File: config.mk
export PLATFORM = ihp-sg13g2
export DESIGN_NAME = npu_i2c_master
export DESIGN_NICKNAME = d
export VERILOG_FILES = /design/src/rtl/npu_i2c_pkg.sv /design/src/rtl/npu_i2c_tick.sv /design/src/rtl/npu_i2c_master.sv
export SDC_FILE = /design/constraint.sdc
export NUM_CORES = 1
export LEC_CHECK = 0
export ABC_AREA = 1
export ABC_CLOCK_PERIOD_IN_PS = 1200
export BUFFER_PORTS_ARGS = -buffer_cell sg13g2_buf_2
export CORE_MARGIN = 20
export CORE_UTILIZATION = 52
export DETAILED_ROUTE_END_ITERATION = 16
export GPL_ROUTABILITY_DRIVEN = 0
export HOLD_SLACK_MARGIN = 0.06
export PLACE_DENSITY_LB_ADDON = 0.15
export SKIP_LAST_GASP = 1
export SYNTH_ARGS = -nofsm -noshare
export SYNTH_HDL_FRONTEND = slang
export SYNTH_HIERARCHICAL = 1
export SYNTH_SLANG_ARGS = --single-unit
File: constraint.sdc
create_clock -name clock -period 1.2 [get_ports clock]
set_input_delay 0.18 -clock clock [delete_from_list [all_inputs] [get_ports clock]]
set_output_delay 0.18 -clock clock [all_outputs]
set_load 0.005 [all_outputs]
File: src/rtl/npu_i2c_pkg.sv
// Shared types and constants for the single-byte I2C master engine.
// The START/STOP line patterns are indexed by the quarter number (bit 0 = q0).
package npu_i2c_pkg;

  typedef enum logic [2:0] {
    ST_IDLE,
    ST_START,
    ST_ADDR,
    ST_ACK_A,
    ST_DATA,
    ST_ACK_D,
    ST_STOP
  } state_t;

  localparam logic I2C_READ  = 1'b1;
  localparam logic I2C_WRITE = 1'b0;

  localparam int QCNT_W = 16;
  localparam int BIT_W  = 3;

  localparam logic [3:0] START_SDA = 4'b0001;
  localparam logic [3:0] START_SCL = 4'b0111;
  localparam logic [3:0] STOP_SDA  = 4'b1000;
  localparam logic [3:0] STOP_SCL  = 4'b1110;

endpackage

File: src/rtl/npu_i2c_tick.sv
// Quarter-period divider: pulses tick on the last cycle of each quarter and
// tracks the 2-bit quarter index within the current bit cell.
module npu_i2c_tick
  import npu_i2c_pkg::*;
#(
  parameter int QUARTER = 8
) (
  input  logic       clock,
  input  logic       reset,
  input  logic       clear,
  input  logic       en,
  output logic       tick,
  output logic [1:0] qidx
);

  localparam logic [QCNT_W-1:0] CNT_LAST = QCNT_W'(QUARTER - 1);

  logic [QCNT_W-1:0] cnt_reg;
  logic [1:0]        qidx_reg;

  assign tick = en && (cnt_reg == CNT_LAST);
  assign qidx = qidx_reg;

  always_ff @(posedge clock or posedge reset) begin
    if (reset) begin
      cnt_reg  <= '0;
      qidx_reg <= 2'd0;
    end else if (clear) begin
      cnt_reg  <= '0;
      qidx_reg <= 2'd0;
    end else if (en) begin
      if (cnt_reg == CNT_LAST) begin
        cnt_reg  <= '0;
        qidx_reg <= qidx_reg + 2'd1;
      end else begin
        cnt_reg <= cnt_reg + 1'b1;
      end
    end
  end

endmodule

File: src/rtl/npu_i2c_master.sv
// Single-byte I2C master: START, address+R/W, ACK, one data byte, ACK/NACK, STOP.
// Bus lines are registered from the current state, so the pins trail the FSM by one cycle.
module npu_i2c_master
  import npu_i2c_pkg::*;
#(
  parameter int QUARTER = 8
) (
  input  logic       clock,
  input  logic       reset,
  input  logic       cmd_valid,
  output logic       cmd_ready,
  input  logic       cmd_rw,
  input  logic [6:0] cmd_addr,
  input  logic [7:0] cmd_wdata,
  output logic       rsp_valid,
  output logic [7:0] rsp_rdata,
  output logic       rsp_nack,
  output logic       busy,
  input  logic       SDA_in,
  output logic       SDA,
  output logic       SCL
);

  if (QUARTER < 2 || QUARTER > (1 << QCNT_W)) begin : g_quarter_check
    $error("npu_i2c_master: QUARTER out of range");
  end

  state_t             state_reg, state_next;
  logic               accept, tick, bit_end, last_bit;
  logic               fin_next, scl_next, sda_next;
  logic [1:0]         qidx;
  logic [BIT_W-1:0]   bit_cnt_reg;
  logic [7:0]         shift_reg, wdata_reg;
  logic               rw_reg, nack_reg, fin_reg;
  logic               sda_meta_reg, sda_sync_reg;

  assign accept   = cmd_valid && cmd_ready;
  assign busy     = ~cmd_ready;
  assign bit_end  = tick && (qidx == 2'd3);
  assign last_bit = (bit_cnt_reg == BIT_W'(7));

  npu_i2c_tick #(.QUARTER(QUARTER)) u_tick (
    .clock (clock),
    .reset (reset),
    .clear (accept),
    .en    (state_reg != ST_IDLE),
    .tick  (tick),
    .qidx  (qidx)
  );

  always_ff @(posedge clock or posedge reset) begin
    if (reset) state_reg <= ST_IDLE;
    else       state_reg <= state_next;
  end

  always_comb begin
    state_next = state_reg;
    scl_next   = 1'b1;
    sda_next   = 1'b1;
    fin_next   = 1'b0;
    case (state_reg)
      ST_IDLE: if (accept) state_next = ST_START;
      ST_START: begin
        sda_next = START_SDA[qidx];
        scl_next = START_SCL[qidx];
        if (bit_end) state_next = ST_ADDR;
      end
      ST_ADDR: begin
        sda_next = shift_reg[7];
        scl_next = qidx[1];
        if (bit_end && last_bit) state_next = ST_ACK_A;
      end
      ST_ACK_A: begin
        scl_next = qidx[1];
        // An address NACK skips the data phase entirely.
        if (bit_end) state_next = sda_sync_reg ? ST_STOP : ST_DATA;
      end
      ST_DATA: begin
        sda_next = (rw_reg == I2C_READ) ? 1'b1 : shift_reg[7];
        scl_next = qidx[1];
        if (bit_end && last_bit) state_next = ST_ACK_D;
      end
      ST_ACK_D: begin
        scl_next = qidx[1];
        if (bit_end) state_next = ST_STOP;
      end
      ST_STOP: begin
        sda_next = STOP_SDA[qidx];
        scl_next = STOP_SCL[qidx];
        if (bit_end) begin
          state_next = ST_IDLE;
          fin_next   = 1'b1;
        end
      end
      default: state_next = ST_IDLE;
    endcase
  end

  always_ff @(posedge clock or posedge reset) begin
    if (reset) begin
      sda_meta_reg <= 1'b1;
      sda_sync_reg <= 1'b1;
      SCL          <= 1'b1;
      SDA          <= 1'b1;
      cmd_ready    <= 1'b1;
      rsp_valid    <= 1'b0;
      rsp_rdata    <= 8'h00;
      rsp_nack     <= 1'b0;
      fin_reg      <= 1'b0;
      rw_reg       <= I2C_WRITE;
      wdata_reg    <= 8'h00;
      shift_reg    <= 8'h00;
      bit_cnt_reg  <= '0;
      nack_reg     <= 1'b0;
    end else begin
      sda_meta_reg <= SDA_in;
      sda_sync_reg <= sda_meta_reg;
      SCL          <= scl_next;
      SDA          <= sda_next;
      fin_reg      <= fin_next;
      rsp_valid    <= fin_reg;
      if (accept) begin
        cmd_ready   <= 1'b0;
        rw_reg      <= cmd_rw;
        wdata_reg   <= cmd_wdata;
        shift_reg   <= {cmd_addr, cmd_rw};
        bit_cnt_reg <= '0;
        nack_reg    <= 1'b0;
      end else if (fin_reg) begin
        // Response cycle: engine becomes idle together with rsp_valid.
        cmd_ready <= 1'b1;
        rsp_nack  <= nack_reg;
        if (rw_reg == I2C_READ && !nack_reg) rsp_rdata <= shift_reg;
      end
      if (bit_end) begin
        case (state_reg)
          ST_ADDR: begin
            bit_cnt_reg <= bit_cnt_reg + BIT_W'(1);
            shift_reg   <= (last_bit && rw_reg == I2C_WRITE) ? wdata_reg
                                                             : {shift_reg[6:0], sda_sync_reg};
          end
          ST_DATA: begin
            bit_cnt_reg <= bit_cnt_reg + BIT_W'(1);
            shift_reg   <= {shift_reg[6:0], sda_sync_reg};
          end
          ST_ACK_A: if (sda_sync_reg) nack_reg <= 1'b1;
          ST_ACK_D: if (rw_reg == I2C_WRITE && sda_sync_reg) nack_reg <= 1'b1;
          default: ;
        endcase
      end
    end
  end

endmodule

==> key figures, run 1 <==
Outcome
  • Status: finished, violations left
  • Violated checks: fanout limit, setup timing

Pwr
  • Maximum VDD drop: about 0.007 V
  • Pleak: 230 nW
  • Power Density: 618 nW/um^2

Route
  • DR pass1 iterations: 4
  • Routed WL per cell: ~21 um
  • # DRC: 0
  • Antenna Nets Post-Route: 0
  • Drt total wl: ~10000 um
  • Total number of vias: between 2000 and 3000
  • Starting DRT DRC Count: 160
  • Via/cell ratio: 5.43

Critical path
  • Critical Path End Type: flop
  • CP Max Fanout: 7
  • WS Path Type: flop to flop
  • Largest stage delay, worst path: 0.18 ns
  • Critical path buffers and inverters: 3
  • Required @ worst endpoint: approximately 1.4 ns
  • Crit-path cells: nor4_2 -> nand3_1 -> nor4_2 -> and2_1 -> nor2b_2 -> buf_2 -> nand2_2 -> buf_8 -> buf_2 -> a21oi_2
  • CP max-delay cell: dfrbpq_2
  • Startpoint types: flop
  • Worst path top cell family by delay: simple AND/OR/NAND/NOR gates
  • Crit path DAT: around 1.6 ns

Yosys
  • Largest area contributor in the netlist: dfrbpq_1
  • Distinct cell type count after synthesis: 30
  • Multiplexer share of the synthesized area: 3.07%
  • Post-synthesis sequential area ratio: between 50 and 60%
  • Simple logic cell fraction of the synthesized area: 30.3%
  • Avg Cell Area, Syn: around 16 um^2
  • Synth top area share: 53.5%
  • Largest cells by area after synthesis: dfrbpq_1, nand2_1, nor2_1
  • Post-Syn Area: 5310 um^2
  • Post-synthesis compound-gate area fraction: 6.14%
  • Main combinational cell family by area after synthesis: simple AND/OR/NAND/NOR gates
  • Yosys reg bits: between 50 and 60
  • XOR/XNOR Fraction of Synth Area: less than 1%
  • Synth cell count leaders: nand2_1, dfrbpq_1, inv_1
  • Synth Net Count: around 360
  • Count leader, synth: nand2_1
  • Post-synthesis cell count: between 300 and 400
  • Synth warn: 4
  • Post-synth top flop: dfrbpq_1

Placed design
  • Post-DP HPWL: 7340 um
  • Port bufs: 33
  • Placed Area: 6070 um^2
  • Dpl cells: 430

STA
  • Relative slew slack: between 90% and 100%
  • Endpoints failing hold: 0
  • Actual slew at the worst max-slew pin: 0.235 ns
  • Unrepaired setup endpoints after global routing: true
  • Minimum clock period: around 1.4 ns
  • Final setup vio count: 15
  • Final WS setup: -0.157 ns
  • Max Transition Viols Final: 0
  • Tcrit/Tclk final: 113%
  • Clock skew: ~0.0045 ns
  • Max frequency: 0.737 GHz
  • Sum Neg Setup Slack: -2.00 ns
  • Max-fanout violation count: 1

Die
  • Die area: 19900 um^2
  • Tap cells: 0
  • Core footprint: around 9900 um^2
  • Starting Density: a little over half
  • Die width: 141 um
  • Die Y: 141 um
  • Row cnt: 26
  • Ports: 34

Global routing
  • GRT Total Usage: 7.32%
  • Vias in the first global route: 2738
  • Global-route wire length before repair: between 15000 and 20000 um
  • Largest net degree at the start of global routing: 17
  • Global route total overflow: 0
  • Initial antenna violation count: 0

Finish
  • Share of cells above drive strength 1: 24.2%
  • Final Util: 70.1%
  • Area growth from synthesis to layout: 30.7%
  • Ant. Diodes: 0
  • Final Non-Filler Cells: between 400 and 500
  • Final Cell Area: 6950 um^2
  • # fillers: around 480
  • Nets: 494
  • Max reg flops: 16

Clock tree
  • CTS clock-pin slew for the worst setup and hold paths: 0.03 ns
  • Root Driver: buf_4
  • Total CTS buffers: 17
  • Clock sinks: 58
  • TritonCTS clock tree: built
  • Htree depth: 4
  • Worst-case clock buffer depth: 2
  • Worst-Skew Late Latency: 0.33 ns

Flow run
  • Max_cap viols: 0

Min path
  • Min-Delay Path Class: input port to flop
-- cell type report --
cell class                 count  area (um^2)  area share (%)
clock buffer                  26          457            6.58
timing repair buffer         122         1120            16.1
sequential                    58         2850            41.0
inverter                      44          265            3.81
clock inverter                 6         32.7           0.470
multi-input combinational    231         2220            32.0
-- final timing paths --
check,from,endpoint,slack [ns],cells after the start
hold / removal,cmd_rw,rw_reg,0.1,3
min in group asynchronous,reset,u_tick/cnt_reg[8],0.15,2
hold reg to reg,sda_meta_reg,sda_sync_reg,0.19,0
setup reg to reg,u_tick/cnt_reg[4],bit_cnt_reg[0],-0.16,10
max in group asynchronous,reset,bit_cnt_reg[1],0.68,3
setup / recovery,u_tick/cnt_reg[4],bit_cnt_reg[0],-0.16,10
-- worst reg2reg max path, delay by kind of cell (launching register included) --
family                 cells  stage delay (ns)
flip-flops                 1             0.18
AND/OR/NAND/NOR            6             0.70
buffers and inverters      3             0.30
AO/OA/AOI/OAI              1             0.06
-- cell usage in the layout, fill, tap and decap left out, types with 6 or more instances in the layout --
cell,synthesis,routed
buf_8,2,19
inv_1,39,42
nor2_1,32,25
buf_1,3,73
nand2_2,8,16
nor2_2,3,10
dfrbpq_1,58,54
buf_2,1,42
nand3_1,24,24
nor2b_1,8,6
nor3_1,18,17
a21oi_1,9,6
nand2_1,65,57
mux2_1,9,9
dlygate4sd3_1,0,9
nand4_1,10,10
o21ai_1,23,23
-- cell families after synthesis --
| group | count (synthesis) |
|---|---|
| AOI/OAI and AO/OA | 35 |
| xor gates and xnor gates | 1 |
| buffers and inverters | 52 |
| DFF | 58 |
| muxes | 9 |
| and+or+nand+nor | 186 |
-- stage by stage --
stage,worst slack (ns),hold WS (ns),total power [mW]
CTS,-0.171,0.0816,4.32
finish,-0.157,0.0961,4.29
global placement,-0.103,0.186,2.61
global route,-0.267,0.0776,4.42
detailed placement,-0.179,0.187,2.61
floorplan,-0.0426,0.184,2.57
-- repair_timing --
item,CTS,global route
hold endpoints to repair,9,0
pin swaps,13,21
setup endpoints to repair,17,33
gates resized for setup,5,24
hold buffers,9,0
setup buffers,6,11
-- routing by layer --
metal / wire length, um / track usage, % / vias to the layer above
Metal2: 5680 / 19.5 / 1167
Metal1: - / - / 1444
Metal3: 4110 / 10.9 / 31
Metal5: 0 / 0 / -
Metal4: 199 / 0 / 0
-- power breakdown --
group          switching, mW  internal (mW)  total (mW)
logic                 0.0350         0.0416      0.0766
registers           0.000978           2.52        2.52
clock network          0.590           1.10        1.69
total                  0.626           3.67        4.29
No activity file was read; power rests on OpenSTA's default activity.
==> inputs of run 2 (changes only) <==
Settings changed: PLACE_DENSITY set to 0.88, PLACE_DENSITY_LB_ADDON 0.15 to not set.
==> run 2 against run 1 <==
Net effect: the flow still finishes with violations (fanout limit, setup timing); critical path depth rose by 1; fmax shrank 4.7%; largest cell class unchanged; via count rose by 13%; combinational power decreased by 3.7%; die area did not move; largest power group unchanged; setup slack got worse by 0.067 ns; wire length increased by 18%; sequential power about the same; clock skew up 0.0043 ns.
==> key figures, run 2 (synthesis results as in run 1) <==
Clock tree
  • Root Driver: buf_4
  • Worst-Skew Late Latency: 0.34 ns (about the same)
  • Htree depth: 4 (unchanged)
  • Worst-case clock buffer depth: 2 (unchanged)
  • TritonCTS clock tree: built
  • Clock sinks: 58 (unchanged)
  • Total CTS buffers: 17 (unchanged)
  • CTS clock-pin slew for the worst setup and hold paths: 0.03 ns (about the same)

Die
  • Ports: 34 (unchanged)
  • Starting Density: 53.6% (unchanged)
  • Core footprint: 9910 um^2 (unchanged)
  • Tap cells: 0 (unchanged)
  • Die area: 19900 um^2 (unchanged)
  • Die Y: 141 um (unchanged)
  • Die width: 141 um (unchanged)
  • Row cnt: 26 (unchanged)

STA
  • Actual slew at the worst max-slew pin: 0.284 ns (+0.0491 ns)
  • Relative slew slack: 88.7% (-2.0 points)
  • Final setup vio count: 15 (unchanged)
  • Max Transition Viols Final: 0 (unchanged)
  • Final WS setup: -0.224 ns (-0.0675 ns)
  • Sum Neg Setup Slack: -2.62 ns (-0.617 ns)
  • Endpoints failing hold: 0 (unchanged)
  • Tcrit/Tclk final: 119% (+5.6 points)
  • Max frequency: 0.702 GHz (-4.7%)
  • Clock skew: 0.00885 ns (+0.00432 ns)
  • Unrepaired setup endpoints after global routing: true
  • Minimum clock period: 1.42 ns (+0.0675 ns)
  • Max-fanout violation count: 1 (unchanged)

Outcome
  • Violated checks: fanout limit, setup timing
  • Status: finished, violations left

Critical path
  • Required @ worst endpoint: 1.41 ns (about the same)
  • Critical path buffers and inverters: 3 (unchanged)
  • Startpoint types: flop
  • CP max-delay cell: dfrbpq_1
  • Top cell by count, worst path: nand2_1
  • CP Max Fanout: 4 (-3)
  • Crit path DAT: 1.63 ns (+0.07 ns)
  • Critical Path End Type: flop
  • WS Path Type: flop to flop
  • Largest stage delay, worst path: 0.18 ns (about the same)
  • Crit-path cells: inv_2 -> nand4_1 -> nor4_2 -> and2_1 -> nor2b_2 -> buf_2 -> inv_4 -> o21ai_1 -> nand2_2 -> nand2_1 -> nand2_1
  • Worst path top cell family by delay: simple AND/OR/NAND/NOR gates

Route
  • # DRC: 0 (unchanged)
  • Via/cell ratio: 6.08 (+12%)
  • Total number of vias: 2993 (+13%)
  • Antenna Nets Post-Route: 0 (unchanged)
  • Starting DRT DRC Count: 258 (+61%)
  • Drt total wl: 11800 um (+18%)
  • DR pass1 iterations: 4 (unchanged)
  • Routed WL per cell: 23.9 um (+17%)

Global routing
  • GRT Total Usage: 8.19% (+0.87 points)
  • Largest net degree at the start of global routing: 17 (unchanged)
  • Global-route wire length before repair: 17900 um (+12%)
  • Global route total overflow: 0 (unchanged)
  • Vias in the first global route: 2831 (+3.4%)
  • Initial antenna violation count: 0 (unchanged)

Pwr
  • Maximum VDD drop: 0.00644 V (-9.3%)
  • Power Density: 615 nW/um^2 (-0.46%)
  • Design Power: 4.32 mW (+0.77%)
  • Pleak: 238 nW (+3.5%)

Placed design
  • Post-DP HPWL: 7460 um (+1.6%)
  • Port bufs: 33 (unchanged)
  • Pre-CTS WS: -0.144 ns (+0.0348 ns)

Finish
  • Most frequent cells in the layout: buf_1, dfrbpq_1, nand2_1, buf_2, inv_1
  • Nets: 499 (+1.0%)
  • Share of cells above drive strength 1: 26.6% (+2.4 points)
  • Area growth from synthesis to layout: 32.3%
  • Max reg flops: 16 (unchanged)
  • Commonest non-fill, non-tap cell in the layout: buf_1
  • Ant. Diodes: 0 (unchanged)

Flow run
  • Max_cap viols: 0 (unchanged)

Min path
  • Min-Delay Path Class: input port to flop
-- run 2: cell types whose count changed in the layout (fill, tap and decap cells not counted), moves of 2 or more --
cell and delta:
dfrbpq_2 +3, dfrbpq_1 -3, nand2_2 +6, nor2_1 +2, inv_4 +2, nor2_2 -2, inv_1 -2, nand2_1 -6
buf_2 +4
-- run 2: area by class of cell --
type | count | area, um^2
clock inverter | 6 | 32.7
timing repair buffer | 127 | 1170
clock buffer | 26 | 457
multi-input combinational | 231 | 2240
inverter | 44 | 276
sequential | 58 | 2850
fill | 417 | 2880
-- run 2: final timing paths --
path | start | endpoint | slack [ns] | cells past startpoint
setup reg to reg | u_tick/cnt_reg[11] | state_reg[2] | -0.22 | 11
max in group asynchronous | reset | state_reg[2] | 0.67 | 4
setup / recovery | u_tick/cnt_reg[11] | state_reg[2] | -0.22 | 11
hold reg to reg | sda_meta_reg | sda_sync_reg | 0.20 | 0
min in group asynchronous | reset | u_tick/cnt_reg[11] | 0.17 | 2
hold / removal | cmd_addr[4] | shift_reg[5] | 0.11 | 5
-- run 2: tightest hold or removal path, stage by stage --
cell and delay [ns]:
buf_2 0.06, nand2_1 0.04, o21ai_1 0.06, nand2_2 0.04, nand2_2 0.03
-- run 2: layer usage --
layer   wire length [um]  global-route usage [%]  share of wire, %  vias to the layer above
Metal5                12                       0              0.10                        -
Metal4              1160                   0.810               9.8                        5
Metal3              4490                    10.9                38                      175
Metal2              6100                    22.7                52                     1353
Metal1                 -                       -                 -                     1460
-- run 2: timing repair --
| action | CTS | global route |
|---|---|---|
| setup buffers | 13 | 14 |
| setup endpoints to repair | 19 | 33 |
| cloned | 0 | 0 |
| hold buffers | 9 | 0 |
| hold endpoints to repair | 9 | 0 |
| pin swaps | 20 | 18 |
| resized for setup | 17 | 30 |
-- run 2: per-stage QoR --
| step | hold WS [ns] | cells | utilization [%] | instance area [um^2] |
|---|---|---|---|---|
| after floorplan | 0.184 | 341 | - | 5380 |
| after global placement | 0.185 | 428 | 61.0 | 6040 |
| after detailed placement | 0.188 | 428 | 61.0 | 6040 |
| after CTS | 0.101 | 482 | 69.1 | 6850 |
| after global routing | 0.0881 | 492 | 71.0 | 7030 |
| final | 0.107 | 492 | 71.0 | 7030 |
-- run 2: where the power goes --
group          internal, mW  switching, mW  total (mW)
Sequential             2.52       0.000962        2.52
Clock                  1.10          0.624        1.73
Combinational        0.0383         0.0355      0.0738
Total                  3.66          0.661        4.32
==> inputs of run 3 (changes only) <==
Settings changed: CORE_UTILIZATION 52 to 54, CTS_BUF_LIST set to sg13g2_buf_8, PLACE_DENSITY 0.88 to 0.91.
==> run 3 against run 2 <==
Net effect: the run still ends with fanout limit, setup timing unresolved; critical path depth decreased by 1; global-route usage decreased by 0.65 points; largest cell class unchanged; clock skew decreased by 0.0024 ns; die area decreased by 2.7%; largest power group unchanged; sequential share of layout area increased by 1.5 points; first-iteration DRC count increased by 17%; critical endpoint is now shift_reg[3]; final cell count decreased by 2.6%; combinational power decreased by 18%; clock-buffer cell count decreased by 9; core utilization increased by 1.6 points; non-clock buffer count decreased by 12; total power decreased by 1.5%.
==> key figures, run 3 (synthesis results as in run 1) <==
Outcome
  • Status: finished, violations left
  • Violated checks: fanout limit, setup timing

Critical path
  • CP max-delay cell: dfrbpq_2
  • Worst path top cell family by delay: simple AND/OR/NAND/NOR gates
  • Crit-path cells: nor4_2 -> nand3_1 -> nor4_2 -> and2_1 -> nor2b_2 -> buf_2 -> nand2_2 -> buf_4 -> nand2_1 -> nand3_1
  • Critical path buffers and inverters: 2 (-1)
  • Critical Path End Type: flop
  • Required @ worst endpoint: 1.29 ns (-0.12 ns)
  • FF-to-FF setup slack: -0.20 ns (+0.02 ns)
  • CP Max Fanout: 6 (+2)
  • Crit path DAT: 1.49 ns (-0.14 ns)
  • Startpoint types: flop
  • Largest stage delay, worst path: 0.18 ns (about the same)
  • WS Path Type: flop to flop

STA
  • Endpoints failing hold: 0 (unchanged)
  • Relative slew slack: 89.9% (+1.3 points)
  • Worst hold margin: 0.148 ns (+0.0411 ns)
  • Max-fanout violation count: 1 (unchanged)
  • Unrepaired setup endpoints after global routing: true
  • Tcrit/Tclk final: 117% (-1.7 points)
  • Max Transition Viols Final: 0 (unchanged)
  • Clock skew: 0.00649 ns (-0.00235 ns)
  • Max frequency: 0.712 GHz (+1.5%)
  • Actual slew at the worst max-slew pin: 0.252 ns (-0.0320 ns)
  • Final WS setup: -0.204 ns (+0.0207 ns)
  • Minimum clock period: 1.40 ns (-0.0207 ns)
  • Final setup vio count: 17 (+2)

Die
  • Die width: 139 um (-1.3%)
  • Starting Density: 56.9% (+3.2 points)
  • Ports: 34 (unchanged)
  • Row cnt: 25 (-3.8%)
  • Die area: 19400 um^2 (-2.7%)
  • Die Y: 139 um (-1.3%)
  • Tap cells: 0 (unchanged)
  • Core footprint: 9340 um^2 (-5.7%)

Placed design
  • Dpl cells: 430 (+0.47%)
  • Post-DP HPWL: 7700 um (+3.2%)
  • Port bufs: 33 (unchanged)

Finish
  • Share of cells above drive strength 1: 24.0% (-2.6 points)
  • Ant. Diodes: 0 (unchanged)
  • # fillers: 385 (-7.7%)
  • Final Util: 72.5% (+1.6 points)
  • Final Non-Filler Cells: 479 (-2.6%)
  • Nets: 487 (-2.4%)
  • Area growth from synthesis to layout: 27.6%
  • Most frequent cells in the layout: buf_1, nand2_1, dfrbpq_1, inv_1, buf_2
  • Max reg flops: 16 (unchanged)
  • Commonest non-fill, non-tap cell in the layout: buf_1

Route
  • Routed wl Metal4: 901 um (-22%)
  • Via/cell ratio: 6.00 (-1.4%)
  • Routed WL per cell: 23.0 um (-3.7%)
  • # DRC: 0 (unchanged)
  • Total number of vias: 2872 (-4.0%)
  • Routed wl Metal3: 4250 um (-5.5%)
  • Drt total wl: 11000 um (-6.3%)
  • Metal2 WL: 5860 um (-3.9%)
  • Starting DRT DRC Count: 302 (+17%)
  • DR pass1 iterations: 4 (unchanged)
  • Antenna Nets Post-Route: 0 (unchanged)

Clock tree
  • Root Driver: buf_8
  • CTS clock-pin slew for the worst setup and hold paths: 0.03 ns (about the same)
  • Worst-Skew Late Latency: 0.22 ns (-0.12 ns)
  • Htree depth: 4 (unchanged)
  • Worst-case clock buffer depth: 2 (unchanged)
  • TritonCTS clock tree: built
  • Clock sinks: 58 (unchanged)
  • Total CTS buffers: 17 (unchanged)

Flow run
  • Max_cap viols: 0 (unchanged)

Pwr
  • Maximum VDD drop: 0.0120 V (+87%)
  • Power Density: 628 nW/um^2 (+2.2%)
  • Pleak: 215 nW (-9.7%)
  • Design Power: 4.26 mW (-1.5%)

Global routing
  • Global-route wire length before repair: 16500 um (-7.9%)
  • Vias in the first global route: 2674 (-5.5%)
  • Largest net degree at the start of global routing: 17 (unchanged)
  • Global route total overflow: 0 (unchanged)
  • Initial antenna violation count: 0 (unchanged)
  • GRT Total Usage: 7.54% (-0.65 points)

Min path
  • Min-Delay Path Class: input port to flop
==> run 3: cell count changes in the layout (fill, tap and decap cells not counted) <==
cell / delta
buf_4: -1
nor2_1: -2
dfrbpq_2: -1
buf_1: -8
dlygate4sd3_1: -8
buf_2: -3
nand2_1: +10
inv_1: +10
dfrbpq_1: +1
nor2_2: +2
inv_4: -2
buf_8: -1
nand2_2: -10
==> run 3: power by group <==
part	switching, mW	internal, mW
Combinational	0.0328	0.0278
Sequential	0.000964	2.53
Clock	0.610	1.06
Total	0.644	3.62
==> run 3: cell type report <==
cell class	instances	area, um^2	share of cell area, %
Clock inverter	14	76.2	1.12
Multi-Input combinational cell	231	2210	32.6
Sequential cell	58	2850	42.1
Inverter	44	265	3.91
Clock buffer	17	401	5.92
Timing Repair Buffer	115	976	14.4
==> run 3: layer usage <==
layer,track usage [%],share of wire [%]
Metal2,20.6,53
Metal4,0.241,8.2
Metal3,10.7,39
Metal5,0,0.11
==> run 3: what timing repair did <==
| item | CTS | global route |
|---|---|---|
| pin swaps | 5 | 15 |
| cloned | 0 | 0 |
| hold endpoints to repair | 1 | 0 |
| gates resized for setup | 6 | 18 |
| setup buffers | 5 | 14 |
| hold buffers | 1 | 0 |
| endpoints found under the setup margin | 19 | 26 |
==> run 3: metrics by stage <==
stage          instance area, um^2  setup slack [ns]  setup TNS, ns
5_1_grt                       6780            -0.268          -4.46
3_5_place_dp                  6080            -0.147          -1.52
3_3_place_gp                  6080           -0.0871         -0.958
2_1_floorplan                 5380           -0.0426         -0.128
6_report                      6780            -0.204          -2.35
4_1_cts                       6620            -0.150          -1.53
==> run 3: path summary, 6_finish.rpt <==
kind	start	endpoint	depth (start not counted)
min in group asynchronous	reset	u_tick/cnt_reg[11]	2
max	u_tick/cnt_reg[4]	shift_reg[3]	10
max in group asynchronous	reset	cmd_ready	3
max reg2reg	u_tick/cnt_reg[4]	shift_reg[3]	10
min reg2reg	sda_meta_reg	sda_sync_reg	0
min	cmd_wdata[0]	wdata_reg[0]	2
